==> config.mk <==
export PLATFORM = ihp-sg13g2
export DESIGN_NAME = mac_dot_seq
export DESIGN_NICKNAME = d
export VERILOG_FILES = /design/src/rtl/mac_dot_seq.sv
export SDC_FILE = /design/constraint.sdc
export NUM_CORES = 1
export LEC_CHECK = 0
export BUFFER_PORTS_ARGS = -buffer_cell sg13g2_buf_4
export CORE_ASPECT_RATIO = 0.75
export CORE_MARGIN = 30
export CORE_UTILIZATION = 50
export CTS_BUF_LIST = sg13g2_buf_2 sg13g2_buf_4 sg13g2_buf_8
export DETAILED_ROUTE_END_ITERATION = 10
export PLACE_DENSITY = 0.84
export RECOVER_POWER = 50
export SYNTH_ARGS = -nofsm -noshare
export SYNTH_HDL_FRONTEND = slang
export SYNTH_SLANG_ARGS = --single-unit
==> constraint.sdc <==
create_clock -name clk -period 1.3 [get_ports clk]
set_input_delay 0.325 -clock clk [delete_from_list [all_inputs] [get_ports clk]]
set_output_delay 0.325 -clock clk [all_outputs]
set_load 0.02 [all_outputs]
==> src/rtl/mac_dot_seq.sv <==
`timescale 1ns/1ps
// Operand sequencer and result collector for the 4-bit MAC accumulator stage.
// Frames each vector: clear, feed pairs, drain, capture sum, present result.
module mac_dot_seq #(
    parameter int unsigned MAX_LEN = 16,
    parameter int unsigned CNT_W   = 5
) (
    input  logic             clk,
    input  logic             rst,
    input  logic             in_valid,
    output logic             in_ready,
    input  logic [3:0]       in_a,
    input  logic [3:0]       in_b,
    input  logic             in_last,
    output logic [3:0]       mac_i,
    output logic [3:0]       mac_j,
    output logic             mac_clr_n,
    input  logic [8:0]       mac_f,
    output logic             res_valid,
    input  logic             res_ready,
    output logic [8:0]       res_data,
    output logic [CNT_W-1:0] res_len,
    output logic             res_ovf
);

    localparam int unsigned OP_W  = 4;
    localparam int unsigned SUM_W = 9;

    typedef enum logic [2:0] {
        S_IDLE  = 3'd0,
        S_RUN   = 3'd1,
        S_DRAIN = 3'd2,
        S_CAPT  = 3'd3,
        S_OUT   = 3'd4
    } state_t;

    state_t             state_q;
    logic [OP_W-1:0]    mac_i_q;
    logic [OP_W-1:0]    mac_j_q;
    logic               clr_n_q;
    logic               res_valid_q;
    logic [SUM_W-1:0]   res_data_q;
    logic [CNT_W-1:0]   res_len_q;
    logic               res_ovf_q;
    logic [CNT_W-1:0]   count_q;
    logic [SUM_W-1:0]   acc_prev_q;
    logic               ovf_q;

    logic               accept;
    logic               wrap;
    logic [CNT_W-1:0]   cnt_inc;
    logic               last_hit;

    // Ready is forced low while reset is held so nothing is accepted mid-reset.
    assign in_ready = !rst && ((state_q == S_IDLE) || (state_q == S_RUN));
    assign accept   = in_valid && in_ready;
    // A product never exceeds 225, so a smaller sum than last cycle means a wrap.
    assign wrap     = (mac_f < acc_prev_q);
    assign cnt_inc  = count_q + CNT_W'(1);
    assign last_hit = in_last || (cnt_inc == CNT_W'(MAX_LEN));

    always_ff @(posedge clk or posedge rst) begin
        if (rst) begin
            state_q     <= S_IDLE;
            mac_i_q     <= '0;
            mac_j_q     <= '0;
            clr_n_q     <= 1'b0;
            res_valid_q <= 1'b0;
            res_data_q  <= '0;
            res_len_q   <= '0;
            res_ovf_q   <= 1'b0;
            count_q     <= '0;
            acc_prev_q  <= '0;
            ovf_q       <= 1'b0;
        end else begin
            // MAC accumulates every edge; idle edges feed a zero product.
            mac_i_q <= '0;
            mac_j_q <= '0;
            case (state_q)
                S_IDLE: begin
                    clr_n_q    <= 1'b0;
                    acc_prev_q <= '0;
                    ovf_q      <= 1'b0;
                    count_q    <= '0;
                    if (accept) begin
                        mac_i_q <= in_a;
                        mac_j_q <= in_b;
                        clr_n_q <= 1'b1;
                        count_q <= CNT_W'(1);
                        state_q <= (in_last || (MAX_LEN == 1)) ? S_DRAIN : S_RUN;
                    end
                end
                S_RUN: begin
                    acc_prev_q <= mac_f;
                    ovf_q      <= ovf_q | wrap;
                    if (accept) begin
                        mac_i_q <= in_a;
                        mac_j_q <= in_b;
                        count_q <= cnt_inc;
                        if (last_hit) begin
                            state_q <= S_DRAIN;
                        end
                    end
                end
                S_DRAIN: begin
                    acc_prev_q <= mac_f;
                    ovf_q      <= ovf_q | wrap;
                    state_q    <= S_CAPT;
                end
                S_CAPT: begin
                    acc_prev_q  <= mac_f;
                    ovf_q       <= ovf_q | wrap;
                    res_data_q  <= mac_f;
                    res_len_q   <= count_q;
                    res_ovf_q   <= ovf_q | wrap;
                    res_valid_q <= 1'b1;
                    state_q     <= S_OUT;
                end
                S_OUT: begin
                    if (res_valid_q && res_ready) begin
                        res_valid_q <= 1'b0;
                        clr_n_q     <= 1'b0;
                        state_q     <= S_IDLE;
                    end
                end
                default: begin
                    state_q <= S_IDLE;
                end
            endcase
        end
    end

    assign mac_i     = mac_i_q;
    assign mac_j     = mac_j_q;
    assign mac_clr_n = clr_n_q;
    assign res_valid = res_valid_q;
    assign res_data  = res_data_q;
    assign res_len   = res_len_q;
    assign res_ovf   = res_ovf_q;

endmodule
==> results of run 1 <==
[sequential cells by signal, indices dropped and copies added (netlist names)]
register,flops
acc_prev_q,9
mac_clr_n,1
ovf_q,1
res_valid,1
res_data,9
state_q,3
res_ovf,1
mac_i,4
res_len,5
mac_j,4
count_q,5
[power breakdown]
group          internal (W)  switching, W
clock network      0.000265      0.000283
registers           0.00239      0.000177
logic              0.000631      0.000602
total               0.00328       0.00106
[layer usage]
| metal | share of wire (%) | vias up | global-route usage, % | wire, um |
|---|---|---|---|---|
| Metal5 | 0 | - | 0 | 0 |
| Metal2 | 56 | 588 | 10.82 | 3576 |
| Metal3 | 43 | 15 | 7.256 | 2797 |
| Metal4 | 0.93 | 0 | 0.04347 | 60 |
| Metal1 | - | 766 | - | - |
[kinds of logic after synthesis]
logic type | count (synthesis) | share of synthesized area (%)
multiplexers | 16 | 8.312
flip-flops | 43 | 60.31
buffers and inverters | 15 | 4.156
XOR/XNOR | 4 | 1.662
AO/OA/AOI/OAI | 26 | 7.427
AND/OR/NAND/NOR | 71 | 18.13
[synth_stat cells (4+ instances only)]
master / number
nand2b_1: 15
and2_1: 11
dfrbpq_1: 43
inv_1: 8
mux2_1: 16
nand3_1: 4
a21oi_1: 13
nor2_1: 7
nand2_1: 14
nor2b_1: 9
o21ai_1: 7
[final timing paths]
kind | startpoint | slack, ns | end
max | state_q[2]$_DFFE_PP0P_ | 0.18 | acc_prev_q[1]$_DFFE_PP0P_
min | in_a[0] | 0.24 | mac_i[0]$_DFF_PP0_
max reg2reg | state_q[2]$_DFFE_PP0P_ | 0.18 | acc_prev_q[1]$_DFFE_PP0P_
min reg2reg | ovf_q$_DFFE_PP0P_ | 0.30 | ovf_q$_DFFE_PP0P_
max in group asynchronous | rst | 0.56 | count_q[3]$_DFFE_PP0P_
min in group asynchronous | rst | 0.56 | count_q[0]$_DFFE_PP0P_
[cell type report]
class	instances	area, um^2	share of cell area [%]
flip-flops and latches	43	2107	49.36
multi-input cells	117	1241	29.08
repair buffers	64	718.5	16.84
clock buffers	9	130.6	3.061
inverters	8	43.55	1.020
clock inverters	5	27.22	0.6378
[per-stage QoR]
| step | total power (W) | hold slack, ns | instances |
|---|---|---|---|
| floorplan | 0.003391 | 0.2630 | 175 |
| finish | 0.004346 | 0.2415 | 246 |
| detailed placement | 0.003894 | 0.2863 | 232 |
| global route | 0.004578 | 0.2227 | 246 |
| global placement | 0.003859 | 0.2762 | 232 |
| CTS | 0.004442 | 0.2317 | 246 |
==> run summary, run 1 <==
RUN STATUS
---------------------------------------------------------------------------------------
Run status ...............................................................    completed

GLOBAL ROUTING
---------------------------------------------------------------------------------------
Total overflow reported by the global router .............................            0
Overall fraction of global-route tracks in use ...........................       4.440%
Initial antenna violation count ..........................................            0
Number of global-route vias before repair ................................         1443
First-pass GRT wire length ...............................................     9.936 mm
Largest net degree at the start of global routing ........................            9

PLACED DESIGN
---------------------------------------------------------------------------------------
Total placed instance area ............................................... 0.004197 mm^2
GPL Wtd Cong .............................................................       0.4900
Port buffer count ........................................................           47
Worst setup timing slack at the placement stage ..........................    0.1311 ns
DPL Wire Length ..........................................................     5.220 mm

DETAILED ROUTING
---------------------------------------------------------------------------------------
DR vias/cell .............................................................        5.565
Total number of vias .....................................................         1369
Post-detailed-route wirelength per cell ..................................     26.16 um
Number of violations reported at the end of detailed-routing iteration 0 .           66
Count of nets left with antenna violations after detail routing ..........            0
Router iterations before antenna repair ..................................            4
Post-Route WL ............................................................     6.435 mm
Total DRC errors in the routed layout ....................................            0

CLOCK NETWORK
---------------------------------------------------------------------------------------
Later-pin clock latency in the skew report ...............................      0.23 ns
Buffers from clock root to sink, at most .................................            2
Total number of clock tree sinks .........................................           43
PostCTS Resize Cnt .......................................................            0
TritonCTS buffer count ...................................................            9
TritonCTS clock tree .....................................................        built
Worst-path clk slew ......................................................      0.05 ns
Setup bufs post-CTS ......................................................            0
Quantity of hold-fixing buffers added after cts ..........................            0
Clock root buffer ........................................................        buf_4
H-tree depth .............................................................            3

TIMING
---------------------------------------------------------------------------------------
Maximum clock frequency ..................................................   0.8968 GHz
Slew at the pin with the worst max-slew slack ............................    0.2261 ns
Final worst-path setup slack .............................................    0.1850 ns
Min cycle time layout ....................................................     1.115 ns
Total Neg Setup Slack ....................................................         0 ns
Final slew viol count ....................................................            0
Max-Slew Margin vs Limit .................................................       90.98%
Share of the clock period used by the worst path .........................       85.77%
RSZ-0062 raised after global routing .....................................        false
Final Hold Fails .........................................................            0
Number of max-fanout violations in the final report ......................            0
Count of endpoints failing setup in the final report .....................            0
Post-Route Skew ..........................................................  0.005566 ns

WORST SETUP PATH
---------------------------------------------------------------------------------------
Buffers & Inverters on Critical Path .....................................            3
Length in cells of the worst reg-to-reg path .............................            5
Critical path capture point type .........................................     register
Critical path cell sequence .............................................. buf_1, buf_1, buf_1, nand2b_1, a21oi_1
Most common cell on crit path ............................................        buf_1
Crit path max fanout .....................................................            8
Biggest cell delay along the critical path ...............................      0.29 ns
Worst endpoint required time .............................................      1.41 ns
Crit path max-delay cell type ............................................     dfrbpq_1
Startpoint type of the worst setup path ..................................     register
Data arrival time of the worst path ......................................      1.22 ns
Top Family by Delay on Critical Path ..................................... buffers and inverters
Depth of the critical timing path with buffers and inverters included ....            5
Type of the setup path with the least slack .............................. register to register

SYNTH
---------------------------------------------------------------------------------------
Post-synthesis average cell area .........................................   19.96 um^2
Number of unique standard cell types used by synthesis ...................           27
Synthesized instance count ...............................................          175
Post-synthesis sequential area ratio .....................................       60.31%
Area of the mapped netlist ............................................... 0.003493 mm^2
Post-synthesis sequential element count ..................................           43
Ys Warns .................................................................            1
Top_reg_cell synth .......................................................     dfrbpq_1
Library cell occupying the most area in the post-synthesis netlist .......     dfrbpq_1
Cell types with the largest area share after synthesis ................... dfrbpq_1, mux2_1, nand2b_1, a21oi_1, nand2_1
Net count after synthesis ................................................          197
Top-area cell type share of the netlist area .............................       60.31%

DIE
---------------------------------------------------------------------------------------
Die Footprint ............................................................ 0.02072 mm^2
I/O pin count ............................................................           48
Height of the die ........................................................     132.4 um
X dimension of the die ...................................................     156.5 um
Starting density of the core .............................................       50.66%
Inserted tap cell count ..................................................            0
Floorplan core area ...................................................... 0.006895 mm^2
Row count ................................................................           19

FINISH
---------------------------------------------------------------------------------------
Leading cell types in the layout, fill and taps excluded ................. buf_4, dfrbpq_1, buf_1
Leading cell type in the layout, fill and taps excluded ..................        buf_4
Number of fill cells in the layout .......................................          360
Relative area change from synthesis to final layout ......................       22.18%
Number of nets in the layout .............................................          265
Share of final-layout standard cells stronger than drive strength 1 ......       18.70%
Cell area after layout ................................................... 0.004267 mm^2
Fin util .................................................................       61.89%
Antenna Cells ............................................................            0

WORST HOLD PATH
---------------------------------------------------------------------------------------
Number of cells traversed by the worst hold path .........................            2
Path class of the lowest-slack min-delay path ............................ primary input to register

FLOW RUN
---------------------------------------------------------------------------------------
Max-cap violations .......................................................            0

POWER AND IR DROP
---------------------------------------------------------------------------------------
Power density over the cells ............................................. 1018 mW/mm^2
Largest voltage drop on the vdd net ......................................     7.909 mV
Static leakage power .....................................................     189.3 nW

No activity file was read; power rests on OpenSTA's default activity.
==> run 2, diff against run 1 <==
--- a/config.mk
+++ b/config.mk
@@ -12,6 +12,7 @@
 export CTS_BUF_LIST = sg13g2_buf_2 sg13g2_buf_4 sg13g2_buf_8
 export DETAILED_ROUTE_END_ITERATION = 10
-export PLACE_DENSITY = 0.84
+export PLACE_DENSITY_LB_ADDON = 0.08
 export RECOVER_POWER = 50
+export SETUP_SLACK_MARGIN = 0.3
 export SYNTH_ARGS = -nofsm -noshare
 export SYNTH_HDL_FRONTEND = slang
==> constraint.sdc (replaced) <==
create_clock -name clk -period 1.3 [get_ports clk]
set_input_delay 0.26 -clock clk [delete_from_list [all_inputs] [get_ports clk]]
set_output_delay 0.26 -clock clk [all_outputs]
set_load 0.02 [all_outputs]
==> run summary, run 2 (synthesis results as in run 1) <==
DIE
---------------------------------------------------------------------------------------
Inserted tap cell count ..................................................            0   unchanged
Floorplan core area ...................................................... 0.006895 mm^2   unchanged
Starting density of the core .............................................       50.66%   unchanged
X dimension of the die ...................................................     156.5 um   unchanged
Row count ................................................................           19   unchanged
I/O pin count ............................................................           48   unchanged
Height of the die ........................................................     132.4 um   unchanged
Die Footprint ............................................................ 0.02072 mm^2   unchanged

FINISH
---------------------------------------------------------------------------------------
Leading cell types in the layout, fill and taps excluded ................. buf_4, dfrbpq_1, buf_1   unchanged
Antenna Cells ............................................................            0   unchanged
Leading cell type in the layout, fill and taps excluded ..................        buf_4   unchanged
Number of fill cells in the layout .......................................          346   was 360
Relative area change from synthesis to final layout ......................       26.08%   was 22.18%
Number of nets in the layout .............................................          274   was 265
Share of final-layout standard cells stronger than drive strength 1 ......       25.88%   was 18.70%
Finished Layout Cells ....................................................          255   was 246

TIMING
---------------------------------------------------------------------------------------
Maximum clock frequency ..................................................    1.030 GHz   was 0.8968 GHz
Count of endpoints failing setup in the final report .....................            0   unchanged
RSZ-0062 raised after global routing .....................................         true   was false
Number of max-fanout violations in the final report ......................            0   unchanged
Final slew viol count ....................................................            0   unchanged
Min cycle time layout ....................................................    0.9704 ns   was 1.115 ns
Final worst-path setup slack .............................................    0.3296 ns   was 0.1850 ns
Final Hold Fails .........................................................            0   unchanged
Post-Route Skew ..........................................................  0.006177 ns   was 0.005566 ns
Total Neg Setup Slack ....................................................         0 ns   unchanged
Slew at the pin with the worst max-slew slack ............................    0.2239 ns   was 0.2261 ns
Max-Slew Margin vs Limit .................................................       91.07%   was 90.98%
Share of the clock period used by the worst path .........................       74.65%   was 85.77%

DETAILED ROUTING
---------------------------------------------------------------------------------------
Routed length on Metal4 ..................................................        21 um   was 60 um
Total number of vias .....................................................         1432   was 1369
Metal2 WL ................................................................     3.720 mm   was 3.576 mm
Post-Route WL ............................................................     6.652 mm   was 6.435 mm
Number of violations reported at the end of detailed-routing iteration 0 .           49   was 66
Post-detailed-route wirelength per cell ..................................     26.09 um   was 26.16 um
DR vias/cell .............................................................        5.616   was 5.565
Total DRC errors in the routed layout ....................................            0   unchanged
Router iterations before antenna repair ..................................            4   unchanged
Count of nets left with antenna violations after detail routing ..........            0   unchanged
Highest metal used .......................................................       Metal4   unchanged
Metal3 Routed Length .....................................................     2.910 mm   was 2.797 mm

CLOCK NETWORK
---------------------------------------------------------------------------------------
TritonCTS buffer count ...................................................            9   unchanged
Worst-path clk slew ......................................................      0.05 ns   about the same
TritonCTS clock tree .....................................................        built   unchanged
Buffers from clock root to sink, at most .................................            2   unchanged
Later-pin clock latency in the skew report ...............................      0.23 ns   about the same
Total number of clock tree sinks .........................................           43   unchanged
H-tree depth .............................................................            3   unchanged
Clock root buffer ........................................................        buf_4   unchanged
Quantity of hold-fixing buffers added after cts ..........................            0   unchanged

WORST HOLD PATH
---------------------------------------------------------------------------------------
Worst hold start .........................................................      in_a[2]   was in_a[0]
Number of cells traversed by the worst hold path .........................            2   unchanged
Path class of the lowest-slack min-delay path ............................ primary input to register   unchanged
End of the worst hold path ............................................... mac_i[2]$_DFF_PP0_   was mac_i[0]$_DFF_PP0_

WORST SETUP PATH
---------------------------------------------------------------------------------------
Type of the setup path with the least slack .............................. register to register   unchanged
Buffers & Inverters on Critical Path .....................................            1   was 3
Crit path max-delay cell type ............................................     dfrbpq_1   unchanged
Top Family by Delay on Critical Path .....................................   flip-flops   was buffers and inverters
R2R Path End ............................................................. state_q[0]$_DFFE_PP0P_   was acc_prev_q[1]$_DFFE_PP0P_
Reg-to-reg setup timing slack ............................................      0.33 ns   was 0.18 ns
Critical path cell sequence .............................................. buf_1, nand3_1, a22oi_1, mux2_1   was buf_1, buf_1, buf_1, nand2b_1, a21oi_1
Worst endpoint required time .............................................      1.42 ns   was 1.41 ns
Startpoint type of the worst setup path ..................................     register   unchanged
Crit path max fanout .....................................................            7   was 8
Data arrival time of the worst path ......................................      1.09 ns   was 1.22 ns
Critical path capture point type .........................................     register   unchanged
Biggest cell delay along the critical path ...............................      0.23 ns   was 0.29 ns
Length in cells of the worst reg-to-reg path .............................            4   was 5
R2r startpoint ........................................................... state_q[2]$_DFFE_PP0P_   unchanged

POWER AND IR DROP
---------------------------------------------------------------------------------------
Static leakage power .....................................................     184.2 nW   was 189.3 nW
Power density over the cells ............................................. 1020 mW/mm^2   was 1018 mW/mm^2
Largest voltage drop on the vdd net ......................................     4.127 mV   was 7.909 mV

GLOBAL ROUTING
---------------------------------------------------------------------------------------
Initial antenna violation count ..........................................            0   unchanged
Total overflow reported by the global router .............................            0   unchanged
Largest net degree at the start of global routing ........................            9   unchanged
Overall fraction of global-route tracks in use ...........................       4.599%   was 4.440%
Number of global-route vias before repair ................................         1536   was 1443
First-pass GRT wire length ...............................................     10.22 mm   was 9.936 mm

PLACED DESIGN
---------------------------------------------------------------------------------------
Total placed cells including tap cells ...................................          232   unchanged
Port buffer count ........................................................           47   unchanged
GPL Wtd Cong .............................................................       0.5085   was 0.4900
Worst setup timing slack at the placement stage ..........................    0.1510 ns   was 0.1311 ns
DPL Wire Length ..........................................................     5.115 mm   was 5.220 mm

RUN STATUS
---------------------------------------------------------------------------------------
Run status ...............................................................    completed   unchanged

FLOW RUN
---------------------------------------------------------------------------------------
Max-cap violations .......................................................            0   unchanged

==> run 2: changes by cell type in the layout (fill, tap and decap cells not counted), moves of 2 or more <==
cell	delta
dfrbpq_1	-5
dfrbpq_2	+5
buf_2	+4
buf_1	+3
and2_1	-2
and2_2	+2
buf_4	+2
nor2_1	-2
nor2_2	+2
nor2b_1	-2
nor2b_2	+2
==> run 2: final cells by class <==
type,instances,area (um^2),area share [%]
clock buffer,9,130.6,2.967
clock inverter,5,27.22,0.6180
inverter,8,43.55,0.9889
multi-input combinational,117,1281,29.09
sequential,43,2116,48.04
timing repair buffer,73,805.6,18.29
==> run 2: repair_timing <==
action,CTS,global route
pin swaps,1,11
setup buffers,2,7
resized for setup,6,14
endpoints found under the setup margin,21,37
gates cloned,0,0
==> run 2: report_power, final <==
| part | switching [W] | internal [W] | total, W |
|---|---|---|---|
| logic | 0.000638 | 0.000708 | 0.00135 |
| registers | 0.000190 | 0.00240 | 0.00259 |
| clock network | 0.000290 | 0.000265 | 0.000556 |
| total | 0.00112 | 0.00337 | 0.00449 |
==> run 2: per-layer routing <==
metal	vias to the layer above	GRT usage (%)
Metal5	-	0
Metal4	0	0
Metal3	8	7.513
Metal2	635	11.26
Metal1	789	-
==> run 2: worst register-to-register path: stages (launching register included) <==
cell and delay [ns]:
dfrbpq_1 0.23, buf_1 0.16, nand3_1 0.14, a22oi_1 0.15, mux2_1 0.18
==> run 2: through the flow <==
| step | area [um^2] | power, W | hold slack, ns | util [%] |
|---|---|---|---|---|
| after floorplan | 3495 | 0.003390 | 0.2630 | - |
| after global placement | 4202 | 0.003877 | 0.2782 | 60.95 |
| after detailed placement | 4202 | 0.003907 | 0.2873 | 60.95 |
| after CTS | 4398 | 0.004490 | 0.1624 | 63.79 |
| after global routing | 4404 | 0.004733 | 0.1426 | 63.87 |
| final | 4404 | 0.004490 | 0.1728 | 63.87 |
==> run 2: worst max path at each step <==
| stage | startpoint | end | slack [ns] | cells after the start |
|---|---|---|---|---|
| final | state_q[2]$_DFFE_PP0P_ | state_q[0]$_DFFE_PP0P_ | 0.33 | 4 |
| after global routing | state_q[0]$_DFFE_PP0P_ | res_ovf$_DFFE_PP0P_ | 0.23 | 6 |
| after CTS | state_q[1]$_DFFE_PP0P_ | mac_j[2]$_DFF_PP0_ | 0.28 | 4 |
| after detailed placement | mac_f[0] | res_ovf$_DFFE_PP0P_ | 0.15 | 6 |
| after global placement | mac_f[0] | res_ovf$_DFFE_PP0P_ | 0.20 | 6 |
| after floorplan | state_q[2]$_DFFE_PP0P_ | count_q[4]$_DFFE_PP0P_ | 0.30 | 7 |
